<file path="config.mk">
export PLATFORM = asap7
export DESIGN_NAME = bus_arbiter_rr
export DESIGN_NICKNAME = d
export VERILOG_FILES = /design/src/rtl/bus_arbiter_rr.sv
export SDC_FILE = /design/constraint.sdc
export NUM_CORES = 1
export LEC_CHECK = 0
export ABC_AREA = 0
export BUFFER_PORTS_ARGS = -buffer_cell BUFx3_ASAP7_75t_R
export CORE_ASPECT_RATIO = 2
export CORE_MARGIN = 1
export CORE_UTILIZATION = 25
export CORNER = BC
export CTS_CLUSTER_SIZE = 14
export DETAILED_ROUTE_END_ITERATION = 8
export HOLD_SLACK_MARGIN = 2.0
export SETUP_SLACK_MARGIN = 2.0
export SYNTH_ARGS = -nofsm -noshare
export SYNTH_HDL_FRONTEND = slang
export SYNTH_SLANG_ARGS = --single-unit
export TNS_END_PERCENT = 100
</file>
<file path="constraint.sdc">
# times in ps, capacitances in fF
create_clock -name clk -period 208 [get_ports clk]
set_input_delay 41.6 -clock clk [delete_from_list [all_inputs] [get_ports clk]]
set_output_delay 41.6 -clock clk [all_outputs]
set_load 0.5 [all_outputs]
</file>
<file path="src/rtl/bus_arbiter_rr.sv">
// bus_arbiter_rr: N-master bus arbiter with registered one-hot grant, address-phase timeout and multi-cycle strobe.
// Define BUS_ARBITER_FIXED_PRIORITY_EN for lowest-index-wins priority instead of round-robin.
module bus_arbiter_rr #(
  parameter int NUM_MASTERS     = 4,
  parameter int CLK_MAX_TIMEOUT = 12,
  parameter int STROBE_CYCLES   = 1,
  parameter int CNT_WIDTH       = 8
) (
  input  logic                           clk,
  input  logic                           reset,
  input  logic [NUM_MASTERS-1:0]         barq_i,
  output logic [NUM_MASTERS-1:0]         bagd_o,
  output logic [$clog2(NUM_MASTERS)-1:0] grant_idx_o,
  output logic                           target_ready_o,
  input  logic                           address_valid_i,
  output logic                           data_strobe_o,
  output logic                           busy_o,
  output logic                           error_o,
  output logic [CNT_WIDTH-1:0]           error_cnt_o
);
  localparam int IW = $clog2(NUM_MASTERS);
  localparam logic [2:0] S_IDLE    = 3'd0;
  localparam logic [2:0] S_GRANT   = 3'd1;
  localparam logic [2:0] S_ADDR    = 3'd2;
  localparam logic [2:0] S_STROBE  = 3'd3;
  localparam logic [2:0] S_ERROR   = 3'd4;
  localparam logic [2:0] S_RELEASE = 3'd5;
  localparam logic [CNT_WIDTH-1:0] TMO_LAST = CNT_WIDTH'(CLK_MAX_TIMEOUT - 1);
  localparam logic [3:0] STB_LAST = 4'(STROBE_CYCLES - 1);
  logic [2:0]             state_q, state_d;
  logic [NUM_MASTERS-1:0] bagd_q, bagd_d;
  logic [IW-1:0]          idx_q, idx_d, win;
  logic [CNT_WIDTH-1:0]   tmo_q, tmo_d, ecnt_q, ecnt_d;
  logic [3:0]             stb_q, stb_d;
  logic                   err_q, err_d;
`ifdef BUS_ARBITER_FIXED_PRIORITY_EN
  always_comb begin
    win = '0;
    for (int i = NUM_MASTERS - 1; i >= 0; i--)
      if (barq_i[i]) win = IW'(i);
  end
`else
  logic [IW-1:0] ptr_q, ptr_d;
  // Scan downward so the last hit is the first requester at or after the pointer.
  always_comb begin
    win = '0;
    for (int i = NUM_MASTERS - 1; i >= 0; i--) begin
      int j;
      j = int'(ptr_q) + i;
      if (j >= NUM_MASTERS) j = j - NUM_MASTERS;
      if (barq_i[j]) win = IW'(j);
    end
  end
  always_comb begin
    ptr_d = ptr_q;
    if (state_q == S_IDLE && |barq_i) ptr_d = (win == IW'(NUM_MASTERS - 1)) ? '0 : win + 1'b1;
  end
  always_ff @(posedge clk)
    ptr_q <= reset ? '0 : ptr_d;
`endif
  always_comb begin
    state_d = state_q;
    bagd_d  = bagd_q;
    idx_d   = idx_q;
    tmo_d   = tmo_q;
    stb_d   = stb_q;
    err_d   = err_q;
    ecnt_d  = ecnt_q;
    case (state_q)
      S_IDLE: if (|barq_i) begin
        state_d = S_GRANT;
        bagd_d  = NUM_MASTERS'(1) << win;
        idx_d   = win;
      end
      S_GRANT: begin
        state_d = S_ADDR;
        tmo_d   = '0;
      end
      S_ADDR: begin
        tmo_d = tmo_q + 1'b1;
        if (address_valid_i) begin
          state_d = S_STROBE;
          stb_d   = '0;
        end else if (!barq_i[idx_q]) begin
          state_d = S_RELEASE;
          bagd_d  = '0;
        end else if (tmo_q == TMO_LAST) begin
          state_d = S_ERROR;
        end
      end
      S_STROBE: begin
        stb_d = stb_q + 1'b1;
        if (stb_q == STB_LAST) begin
          state_d = S_RELEASE;
          bagd_d  = '0;
          err_d   = 1'b0;
        end
      end
      S_ERROR: begin
        state_d = S_RELEASE;
        bagd_d  = '0;
        err_d   = 1'b1;
        ecnt_d  = &ecnt_q ? ecnt_q : ecnt_q + 1'b1;
      end
      default: begin
        state_d = S_IDLE;
        bagd_d  = '0;
      end
    endcase
  end
  always_ff @(posedge clk) begin
    if (reset) begin
      state_q <= S_IDLE;
      bagd_q  <= '0;
      idx_q   <= '0;
      tmo_q   <= '0;
      stb_q   <= '0;
      err_q   <= 1'b0;
      ecnt_q  <= '0;
    end else begin
      state_q <= state_d;
      bagd_q  <= bagd_d;
      idx_q   <= idx_d;
      tmo_q   <= tmo_d;
      stb_q   <= stb_d;
      err_q   <= err_d;
      ecnt_q  <= ecnt_d;
    end
  end
  assign bagd_o         = bagd_q;
  assign grant_idx_o    = idx_q;
  assign target_ready_o = (state_q == S_ADDR) || (state_q == S_STROBE);
  assign data_strobe_o  = state_q == S_STROBE;
  assign busy_o         = state_q != S_IDLE;
  assign error_o        = err_q;
  assign error_cnt_o    = ecnt_q;
endmodule

</file>
==> results of run 1 <==
-- flip-flops by register name (all words and copies together) (netlist names) --
name and cells:
ptr_q 2, grant_idx_o 2, state_q 3, error_cnt_o 8
error_o 1, stb_q 4, bagd_o 4, tmo_q 8
-- final cells by class --
cell class	instances	area [um2]	share of cell area, %
clock buffer	7	0.8165	2.518
inverter	40	1.823	5.621
multi-input combinational	135	14.36	44.29
tap	106	3.091	9.532
sequential	32	9.360	28.87
timing repair buffer	34	2.974	9.173
-- cells by family after synthesis --
| family | count (synthesis) | synth area share [%] |
|---|---|---|
| compound gates | 56 | 25.06 |
| xor+xnor | 2 | 1.289 |
| buf+inv | 46 | 8.969 |
| flops | 32 | 35.87 |
| simple gates | 77 | 28.81 |
-- cell usage after synthesis (all sizes together) --
cell and number:
INV 40, DFFHQN 32, AND2 13, AO21 12, OA211 12, NOR2 11, OR3 11, AND3 10
OR4 10, NAND2 9, OA21 9, AOI21 7, BUF 6, OR2 4, OR5 4, AOI211 3
OAI21 3, AND4 2, AND5 2, AO221 2, AO22 2, AO32 2, AO31 1, AO33 1
AOI22 1, NAND3 1, OA22 1, XNOR2 1, XOR2 1
-- report_power, final --
group          total, mW  internal [mW]  leakage [nW]  switching [mW]
clock network      0.177         0.0959         0.652          0.0812
registers          0.331          0.296          5.33          0.0357
logic              0.372          0.187          14.1           0.184
total              0.880          0.579          20.1           0.301
-- what timing repair did --
item                       in CTS  in global routing
setup buffers                   2                  0
setup endpoints to repair       1                  1
resized for setup               2                  2
-- worst min-delay path by stage --
stage | from | end | slack, ps | depth (start not counted)
2_1_floorplan | error_cnt_o[7] | error_cnt_o[7] | 41 | 1
3_3_place_gp | error_cnt_o[7] | error_cnt_o[7] | 43 | 1
3_5_place_dp | error_cnt_o[7] | error_cnt_o[7] | 43 | 1
4_1_cts | reset | tmo_q[7] | 18 | 2
5_1_grt | reset | ptr_q[0] | 18 | 2
6_report | reset | tmo_q[7] | 18 | 2
-- per-layer routing --
metal  vias to the layer above  global-route usage [%]
M1                         810                       -
M2                        1062                   6.971
M3                          56                   11.79
M4                          21                   1.389
M5                           0                   2.080
M6                           0                       0
M7                           -                       0
-- per-stage QoR --
step | worst slack (ps) | instance area, um2 | total power [mW] | utilization (%) | hold slack, ps
3_5_place_dp | 17.83 | 31.38 | 0.7027 | 30.53 | 42.64
3_3_place_gp | 19.44 | 31.38 | 0.7031 | 30.53 | 42.74
4_1_cts | 4.187 | 32.40 | 0.8830 | 31.52 | 18.15
5_1_grt | 5.694 | 32.43 | 0.9103 | 31.55 | 17.90
6_report | 10.58 | 32.43 | 0.8800 | 31.55 | 18.11
2_1_floorplan | 19.86 | 26.01 | 0.6209 | - | 40.82
==> run_results.csv, run 1 <==
group,metric,value,unit
sta,worst_slew_pin_slew,52.85,ps
critical_path,critical_path.startpoint,"state_q[1]",
placed_design,place_inst,345,
finish,finalNonFillerCells,354,
outcome,status,"complete, no violations",
synth,avgSynthCellArea,0.1221,um2
sta,number_of_hold_violations_in_the_final_report,0,
drt,wl_m4,21,um
critical_path,crit_required,166,ps
finish,layout-drive-gt1-share,37.50,%
critical_path,r2r_setup_slack,19,ps
synth,yosysUniqueCellTypes,37,
critical_path,critical-path-max-stage-delay,44,ps
critical_path,critical_path.n_buffers_inverters,3,
clocking,cts_htree_levels,2,
finish,n_antenna_cell,0,
sta,finalClockSkew,2.386,ps
clocking,cts_tree,"done",
drt,drt_wl_total,550,um
synth,synthTopCellsByArea,"DFFHQNx1_ASAP7_75t_R, INVx1_ASAP7_75t_R, OA211x2_ASAP7_75t_R, AND2x2_ASAP7_75t_R, AO21x1_ASAP7_75t_R",
critical_path,reg2regPathDepth,5,
sta,setup-tns-final,0,ps
finish,layout_commonest_cell,"INVx1_ASAP7_75t_R",
clocking,max-clock-path-buffers,2,
finish,area_growth_syn_to_layout,24.66,%
drt,drc_errors,0,
critical_path,kind_of_cell_with_the_highest_combined_delay_on_the_critical_path,"flip-flops",
global_routing,grt_util_all_layers,4.647,%
sta,maxSlewHeadroom,83.48,%
clocking,cts_num_sinks,32,
sta,finalWorstPathRequiredPeriod,197.4,ps
clocking,hold_buffers,0,
pwr,power.density,27140,mW/mm2
floorplan,floorplan.die.height,16.42,um
drt,m2_routed_length,169,um
floorplan,die-width,9.212,um
drt,drt.antenna.violating_nets,0,
synth,synthesized_area,26.01,um2
critical_path,timing.critical_path.cells,"BUFx3, OR3x2, INVx2, BUFx3",
drt,route.vias.total,1949,
global_routing,first_global_vias,1986,
sta,setup_viol_count_final,0,
critical_path,cpMostUsedCell,"BUFx3_ASAP7_75t_R",
floorplan,floorplan.io_pins,25,
critical_path,critical_path_depth,4,
global_routing,grt_max_degree,16,
synth,synthesis.instances,213,
placed_design,dp_hpwl,440.2,um
drt,drt-wirelength-per-cell,1.554,um
floorplan,core_area,102.8,um2
drt,drt_pass1_iterations,2,
clocking,cts_buffers,5,
placed_design,gp_congestion,0.5380,
synth,yosysTopAreaCellShare,35.87,%
placed_design,port_buffers,24,
synth,seq_area_frac_synth,35.87,%
finish,fillers,512,
drt,initialDrtViolationCount,26,
floorplan,std_cell_rows,53,
global_routing,grt.overflow.total,0,
global_routing,grt_first_pass_wirelength,888,um
critical_path,worst_ep_arrival_time,156,ps
drt,drt-vias-per-instance,5.506,
clocking,clock_pin_transition_on_the_worst_setup_and_hold_timing_paths,15,ps
synth,synth_warnings,1,
hold_path,holdCritPathClass,"input port to flip-flop",
critical_path,cp_slowest_cell,"DFFHQNx2_ASAP7_75t_R",
pwr,leakagePower,20.13,nW
finish,final_nets,255,
synth,synth-seq-cells,32,
sta,final-max-slew-violation-count,0,
clocking,clock-root-buffer,"BUFx4_ASAP7_75t_R",
run,drv.max_cap_violation_count,0,
critical_path,worst_setup_path_end_kind,"output port",
critical_path,worst_r2r_endpoint,"state_q[1]",
floorplan,initial_core_util,25.31,%
floorplan,fp.dieArea,151.3,um2
critical_path,critPathCapture,"data_strobe_o",
drt,top_layer,"M5",
critical_path,cp_max_fo,4,
sta,fmaxAchievable,5065,MHz
critical_path,worstReg2RegStart,"state_q[0]",
critical_path,worst_setup_path_start_kind,"flip-flop",
clocking,worstSkewPairLatency,41,ps
synth,yosysTopAreaCell,"DFFHQNx1_ASAP7_75t_R",
sta,grt_setup_unrepaired,"false",
pwr,irDropWorstVdd,3.773,mV
critical_path,category_of_the_critical_setup_timing_path,"flip-flop to output port",
drt,m3WireLength,333,um
finish,layout.cells.most_common_list,"INVx1_ASAP7_75t_R, BUFx3_ASAP7_75t_R, DFFHQNx1_ASAP7_75t_R",
synth,mappedNetlistNets,220,
sta,min_period_over_period,94.91,%
(Power assumes the default switching activity.)
==> run 2: changes to the inputs <==
clock period = 230 ps   (was 208 ps; I/O delays follow)
==> run 2 against run 1 <==
Clock skew is 0.28 ps higher. Routed wire length is 2.7% lower. Sequential cell count is the same. Global-route usage decreased by 0.099 points. Final area is 1.7% lower. Sequential power down 7.6%. Critical path depth is the same. Clock power shrank 13%. Sequential share of layout area grew 0.50 points. Total power is 12% lower. Largest cell class unchanged. Die area stayed put. Clock-buffer cell count stayed put.
==> run_results.csv, run 2 (same netlist as run 1, synthesis figures left out) <==
group,metric,value,unit
finish,layout-drive-gt1-share,35.39,%
finish,layout_commonest_cell,"INVx1_ASAP7_75t_R",
floorplan,fp.dieArea,151.3,um2
drt,drt.antenna.violating_nets,0,
critical_path,category_of_the_critical_setup_timing_path,"flip-flop to output port",
critical_path,timing.critical_path.cells,"BUFx3, OR3x1, INVx1, BUFx3",
finish,final_nets,249,
finish,fillers,529,
placed_design,port_buffers,24,
global_routing,grt_max_degree,16,
finish,ff_latch_area,9.360,um2
drt,drt_wl_total,535,um
clocking,cts_tree,"done",
pwr,totalPowerFinal,0.7744,mW
clocking,clock-root-buffer,"BUFx4_ASAP7_75t_R",
clocking,max-clock-path-buffers,2,
finish,multi_input_comb_area,14.35,um2
floorplan,floorplan.io_pins,25,
critical_path,crit_required,184,ps
pwr,sw_frac_of_total,35.38,%
critical_path,worst_setup_path_start_kind,"flip-flop",
sta,final-max-slew-violation-count,0,
hold_path,holdCritPathClass,"input port to flip-flop",
placed_design,dp_hpwl,427.4,um
placed_design,gp_congestion,0.5262,
pwr,power.switching,0.2740,mW
floorplan,std_cell_rows,53,
sta,setup_viol_count_final,0,
floorplan,core_area,102.8,um2
run,drv.max_cap_violation_count,0,
clocking,clock_pin_transition_on_the_worst_setup_and_hold_timing_paths,16,ps
critical_path,worst_ep_arrival_time,174,ps
outcome,status,"complete, no violations",
pwr,part_of_the_total_power_dissipated_in_the_clock_network,19.8,%
critical_path,r2r_setup_slack,31,ps
finish,area_growth_syn_to_layout,22.53,%
drt,route.vias.total,1934,
drt,drt-vias-per-instance,5.542,
global_routing,first_global_vias,1900,
pwr,leakagePower,19.26,nW
clocking,cts_htree_levels,2,
sta,maxSlewHeadroom,84.94,%
sta,min_period_over_period,95.86,%
global_routing,grt_util_all_layers,4.548,%
clocking,postCtsSetupBuffers,0,
floorplan,die-width,9.212,um
clocking,cts_num_sinks,32,
sta,fmaxAchievable,4536,MHz
finish,layout.cells.most_common_list,"INVx1_ASAP7_75t_R, DFFHQNx1_ASAP7_75t_R, BUFx3_ASAP7_75t_R",
critical_path,worst_setup_path_end_kind,"output port",
sta,finalClockSkew,2.662,ps
sta,worst_slew_pin_slew,48.20,ps
drt,initialDrtViolationCount,20,
clocking,cts_buffers,5,
sta,number_of_hold_violations_in_the_final_report,0,
finish,n_antenna_cell,0,
pwr,irDropWorstVdd,2.886,mV
drt,drc_errors,0,
critical_path,cpMostUsedCell,"BUFx3_ASAP7_75t_R",
pwr,power.density,24300,mW/mm2
sta,setup-tns-final,0,ps
critical_path,cp_slowest_cell,"DFFHQNx2_ASAP7_75t_R",
pwr,combinationalPowerShare,40.7,%
sta,finalWorstPathRequiredPeriod,220.5,ps
global_routing,grt.overflow.total,0,
critical_path,critical-path-max-stage-delay,53,ps
pwr,seqPwrFrac,39.5,%
drt,drt-wirelength-per-cell,1.533,um
global_routing,grt_first_pass_wirelength,866,um
critical_path,cp_max_fo,5,
clocking,worstSkewPairLatency,41,ps
drt,drt_pass1_iterations,2,
pwr,power.internal,0.5004,mW
floorplan,initial_core_util,25.31,%
sta,grt_setup_unrepaired,"false",
floorplan,floorplan.die.height,16.42,um
[run 2: cell count changes in the layout (fill, tap and decap cells not counted), sizes merged]
cell and delta:
BUF -6, INV +1
[run 2: final timing paths]
check	cells after the start	startpoint	to
worst max-delay path	4	state_q[1]	data_strobe_o
worst max register to register	5	state_q[0]	bagd_o[2]
worst min register to register	1	error_cnt_o[7]	error_cnt_o[7]
worst min-delay path	2	reset	tmo_q[7]
[run 2: what timing repair did]
action                                  in CTS  in global routing
endpoints found under the setup margin       0                  1
hold buffers                                 0                  0
resized for setup                            0                  2
hold endpoints to repair                     0                  0
[run 2: cell type report]
cell class / count / share of cell area, %
clock buffers: 7 / 2.333
flip-flops and latches: 32 / 29.37
inverters: 40 / 5.672
multi-input cells: 135 / 45.01
well taps: 106 / 9.698
repair buffers: 28 / 7.685
clock inverters: 1 / 0.2287
[run 2: critical path, delay by kind of cell, from the launching register on]
kind / cells / cell delay [ps]
buf+inv: 3 / 50
simple gates: 1 / 29
flops: 1 / 53
[run 2: power by group through the flow]
stage	registers (mW)	logic [mW]	clock network, mW
3_5_place_dp	0.313	0.316	0
5_1_grt	0.308	0.329	0.164
6_report	0.306	0.315	0.154
3_3_place_gp	0.312	0.316	0
4_1_cts	0.305	0.317	0.157
2_1_floorplan	0.300	0.261	0
[run 2: metal layers]
metal | up-vias | GRT usage, % | share of wire (%) | wire, um
M6 | 0 | 0 | 0 | 0
M5 | 0 | 1.942 | 4.1 | 22
M7 | - | 0 | 0 | 0
M1 | 799 | - | - | -
M2 | 1054 | 7.181 | 31 | 166
M3 | 58 | 11.26 | 60 | 323
M4 | 23 | 1.416 | 4.1 | 22
[run 2: through the flow]
| step | hold slack, ps | std cells | instance area [um2] | utilization [%] | worst slack (ps) |
|---|---|---|---|---|---|
| 3_3_place_gp | 42.91 | 341 | 31.03 | 30.19 | 31.85 |
| 5_1_grt | 20.02 | 349 | 31.87 | 31.01 | 3.680 |
| 3_5_place_dp | 43.45 | 341 | 31.03 | 30.19 | 29.71 |
| 2_1_floorplan | 40.82 | 213 | 26.01 | - | 41.86 |
| 6_report | 19.99 | 349 | 31.87 | 31.01 | 9.530 |
| 4_1_cts | 21.27 | 349 | 31.84 | 30.98 | 5.005 |
==> run 3: changes to the inputs <==
CORE_UTILIZATION = 62   (was 25)
PLACE_DENSITY = 0.86   (was unset)
SLEW_MARGIN = 20   (was unset)
==> run 3 against run 2 <==
Clock-buffer cell count grew 1. Sequential power barely moved. Non-clock buffer count shrank 2. Global-route usage up 3.8 points. Critical path depth stayed put. Fmax about the same. Combinational power shrank 2%. Largest power group unchanged. Highest routed layer unchanged.
==> run_results.csv, run 3 (same netlist as run 1, synthesis figures left out) <==
group,metric,value,unit
outcome,status,"complete, no violations",
clocking,cts_tree,"done",
floorplan,die-width,6.579,um
critical_path,worst_setup_path_start_kind,"flip-flop",
global_routing,grt_max_degree,15,
clocking,clock_pin_transition_on_the_worst_setup_and_hold_timing_paths,22,ps
finish,layout.cells.most_common_list,"INVx1_ASAP7_75t_R, DFFHQNx1_ASAP7_75t_R, BUFx3_ASAP7_75t_R",
floorplan,floorplan.io_pins,25,
sta,setup_viol_count_final,0,
global_routing,grt_util_all_layers,8.355,%
pwr,leakagePower,18.67,nW
hold_path,worst_hold_path.endpoint,"ptr_q[0]",
clocking,hold_buffers,0,
drt,drt-wirelength-per-cell,1.557,um
floorplan,floorplan.die.height,11.16,um
hold_path,worstHoldStart,"reset",
critical_path,category_of_the_critical_setup_timing_path,"flip-flop to output port",
placed_design,port_buffers,24,
finish,n_antenna_cell,0,
run,drv.max_cap_violation_count,0,
critical_path,crit_required,184,ps
drt,drt.antenna.violating_nets,0,
sta,worst_slew_pin_slew,68.33,ps
critical_path,cp_slowest_cell,"DFFHQNx1_ASAP7_75t_R",
drt,wl_m4,33,um
floorplan,initial_core_util,64.36,%
clocking,clock-root-buffer,"BUFx2_ASAP7_75t_R",
sta,finalWorstPathRequiredPeriod,220.4,ps
sta,grt_setup_unrepaired,"false",
drt,drt-vias-per-instance,6.277,
critical_path,worst_r2r_endpoint,"tmo_q[4]",
clocking,postCtsSetupBuffers,0,
clocking,cts-resized-gates,0,
hold_path,timing.hold.worst_path_depth,3,
clocking,max-clock-path-buffers,2,
global_routing,grt.overflow.total,0,
sta,maxSlewHeadroom,78.65,%
sta,setup-tns-final,0,ps
critical_path,worstReg2RegStart,"state_q[1]",
drt,drt_wl_total,478,um
hold_path,holdCritPathClass,"input port to flip-flop",
pwr,power.density,24150,mW/mm2
sta,hold_ws,35.05,ps
sta,fmaxAchievable,4537,MHz
critical_path,worst_setup_path_end_kind,"output port",
floorplan,std_cell_rows,33,
clocking,worstSkewPairLatency,38,ps
drt,drt_pass1_iterations,4,
critical_path,reg2regPathDepth,5,
finish,final_nets,247,
finish,layout_commonest_cell,"INVx1_ASAP7_75t_R",
critical_path,kind_of_cell_with_the_highest_combined_delay_on_the_critical_path,"flip-flops",
drt,m2_routed_length,146,um
placed_design,dp_hpwl,376.1,um
clocking,cts_buffers,5,
clocking,cts_num_sinks,32,
critical_path,timing.critical_path.cells,"INVx1, OR3x1, INVx1, BUFx3",
clocking,cts_htree_levels,2,
sta,min_period_over_period,95.84,%
drt,initialDrtViolationCount,31,
floorplan,fp.dieArea,73.41,um2
critical_path,cp_max_fo,9,
finish,area_growth_syn_to_layout,16.53,%
sta,finalClockSkew,2.918,ps
critical_path,critical_path.n_buffers_inverters,3,
critical_path,critical-path-max-stage-delay,59,ps
sta,final-max-slew-violation-count,0,
floorplan,core_area,40.42,um2
drt,drc_errors,0,
drt,m3WireLength,281,um
global_routing,first_global_vias,1946,
critical_path,cpMostUsedCell,"INVx1_ASAP7_75t_R",
placed_design,gp_congestion,0.5481,
sta,number_of_hold_violations_in_the_final_report,0,
global_routing,grt_first_pass_wirelength,786,um
drt,top_layer,"M5",
finish,layout-drive-gt1-share,34.02,%
drt,route.vias.total,1927,
critical_path,r2r_setup_slack,31,ps
critical_path,worst_ep_arrival_time,174,ps
pwr,irDropWorstVdd,7.260,mV
critical_path,critical_path.startpoint,"state_q[2]",
-- run 3: changes by cell type in the layout (fill, tap and decap cells not counted) --
cell / before / now
BUFx4f_ASAP7_75t_R: 2 / 1
BUFx4_ASAP7_75t_R: 5 / 0
BUFx3_ASAP7_75t_R: 28 / 26
DFFHQNx2_ASAP7_75t_R: 2 / 0
DFFHQNx1_ASAP7_75t_R: 30 / 32
INVx3_ASAP7_75t_R: 1 / 0
BUFx2_ASAP7_75t_R: 0 / 7
-- run 3: metal layers --
layer | global-route usage (%) | vias up
M7 | 0 | -
M1 | - | 794
M6 | 0 | 0
M5 | 2.996 | 0
M2 | 13.76 | 1022
M4 | 2.864 | 18
M3 | 20.09 | 93
-- run 3: worst max path at each step --
stage,end,cells after the start
6_report,data_strobe_o,4
5_1_grt,data_strobe_o,4
4_1_cts,data_strobe_o,4
3_5_place_dp,tmo_q[4],5
3_3_place_gp,tmo_q[4],5
2_1_floorplan,bagd_o[2],5
-- run 3: stage by stage --
stage                     cell area [um2]  setup slack (ps)  total power [mW]  instances  utilization (%)
after floorplan                     26.01             41.86            0.5615        213                -
after detailed placement            29.68             30.63            0.6168        299            73.45
after CTS                           30.31             9.036            0.7311        307            75.00
after global placement              29.68             33.12            0.6134        299            73.45
after global routing                30.31             2.547            0.7515        307            75.00
final                               30.31             9.569            0.7320        307            75.00
-- run 3: cell type report --
class | count | area [um2]
clock buffer | 8 | 0.6269
fill | 218 | 10.10
inverter | 40 | 1.808
multi-input combinational | 135 | 14.35
sequential | 32 | 9.331
tap | 66 | 1.925
timing repair buffer | 26 | 2.274
-- run 3: power breakdown --
| part | leakage [nW] | switching [mW] | total, mW | internal [mW] |
|---|---|---|---|---|
| Sequential | 5.25 | 0.0383 | 0.303 | 0.265 |
| Combinational | 13.0 | 0.153 | 0.308 | 0.154 |
| Clock | 0.391 | 0.0710 | 0.122 | 0.0507 |
-- run 3: worst register-to-register path: stages, from the launching register on --
cell and delay (ps):
DFFHQNx1_ASAP7_75t_R 59, INVx2_ASAP7_75t_R 16, AND3x1_ASAP7_75t_R 44, NOR2x1_ASAP7_75t_R 36
AO21x1_ASAP7_75t_R 22, OA211x2_ASAP7_75t_R 22
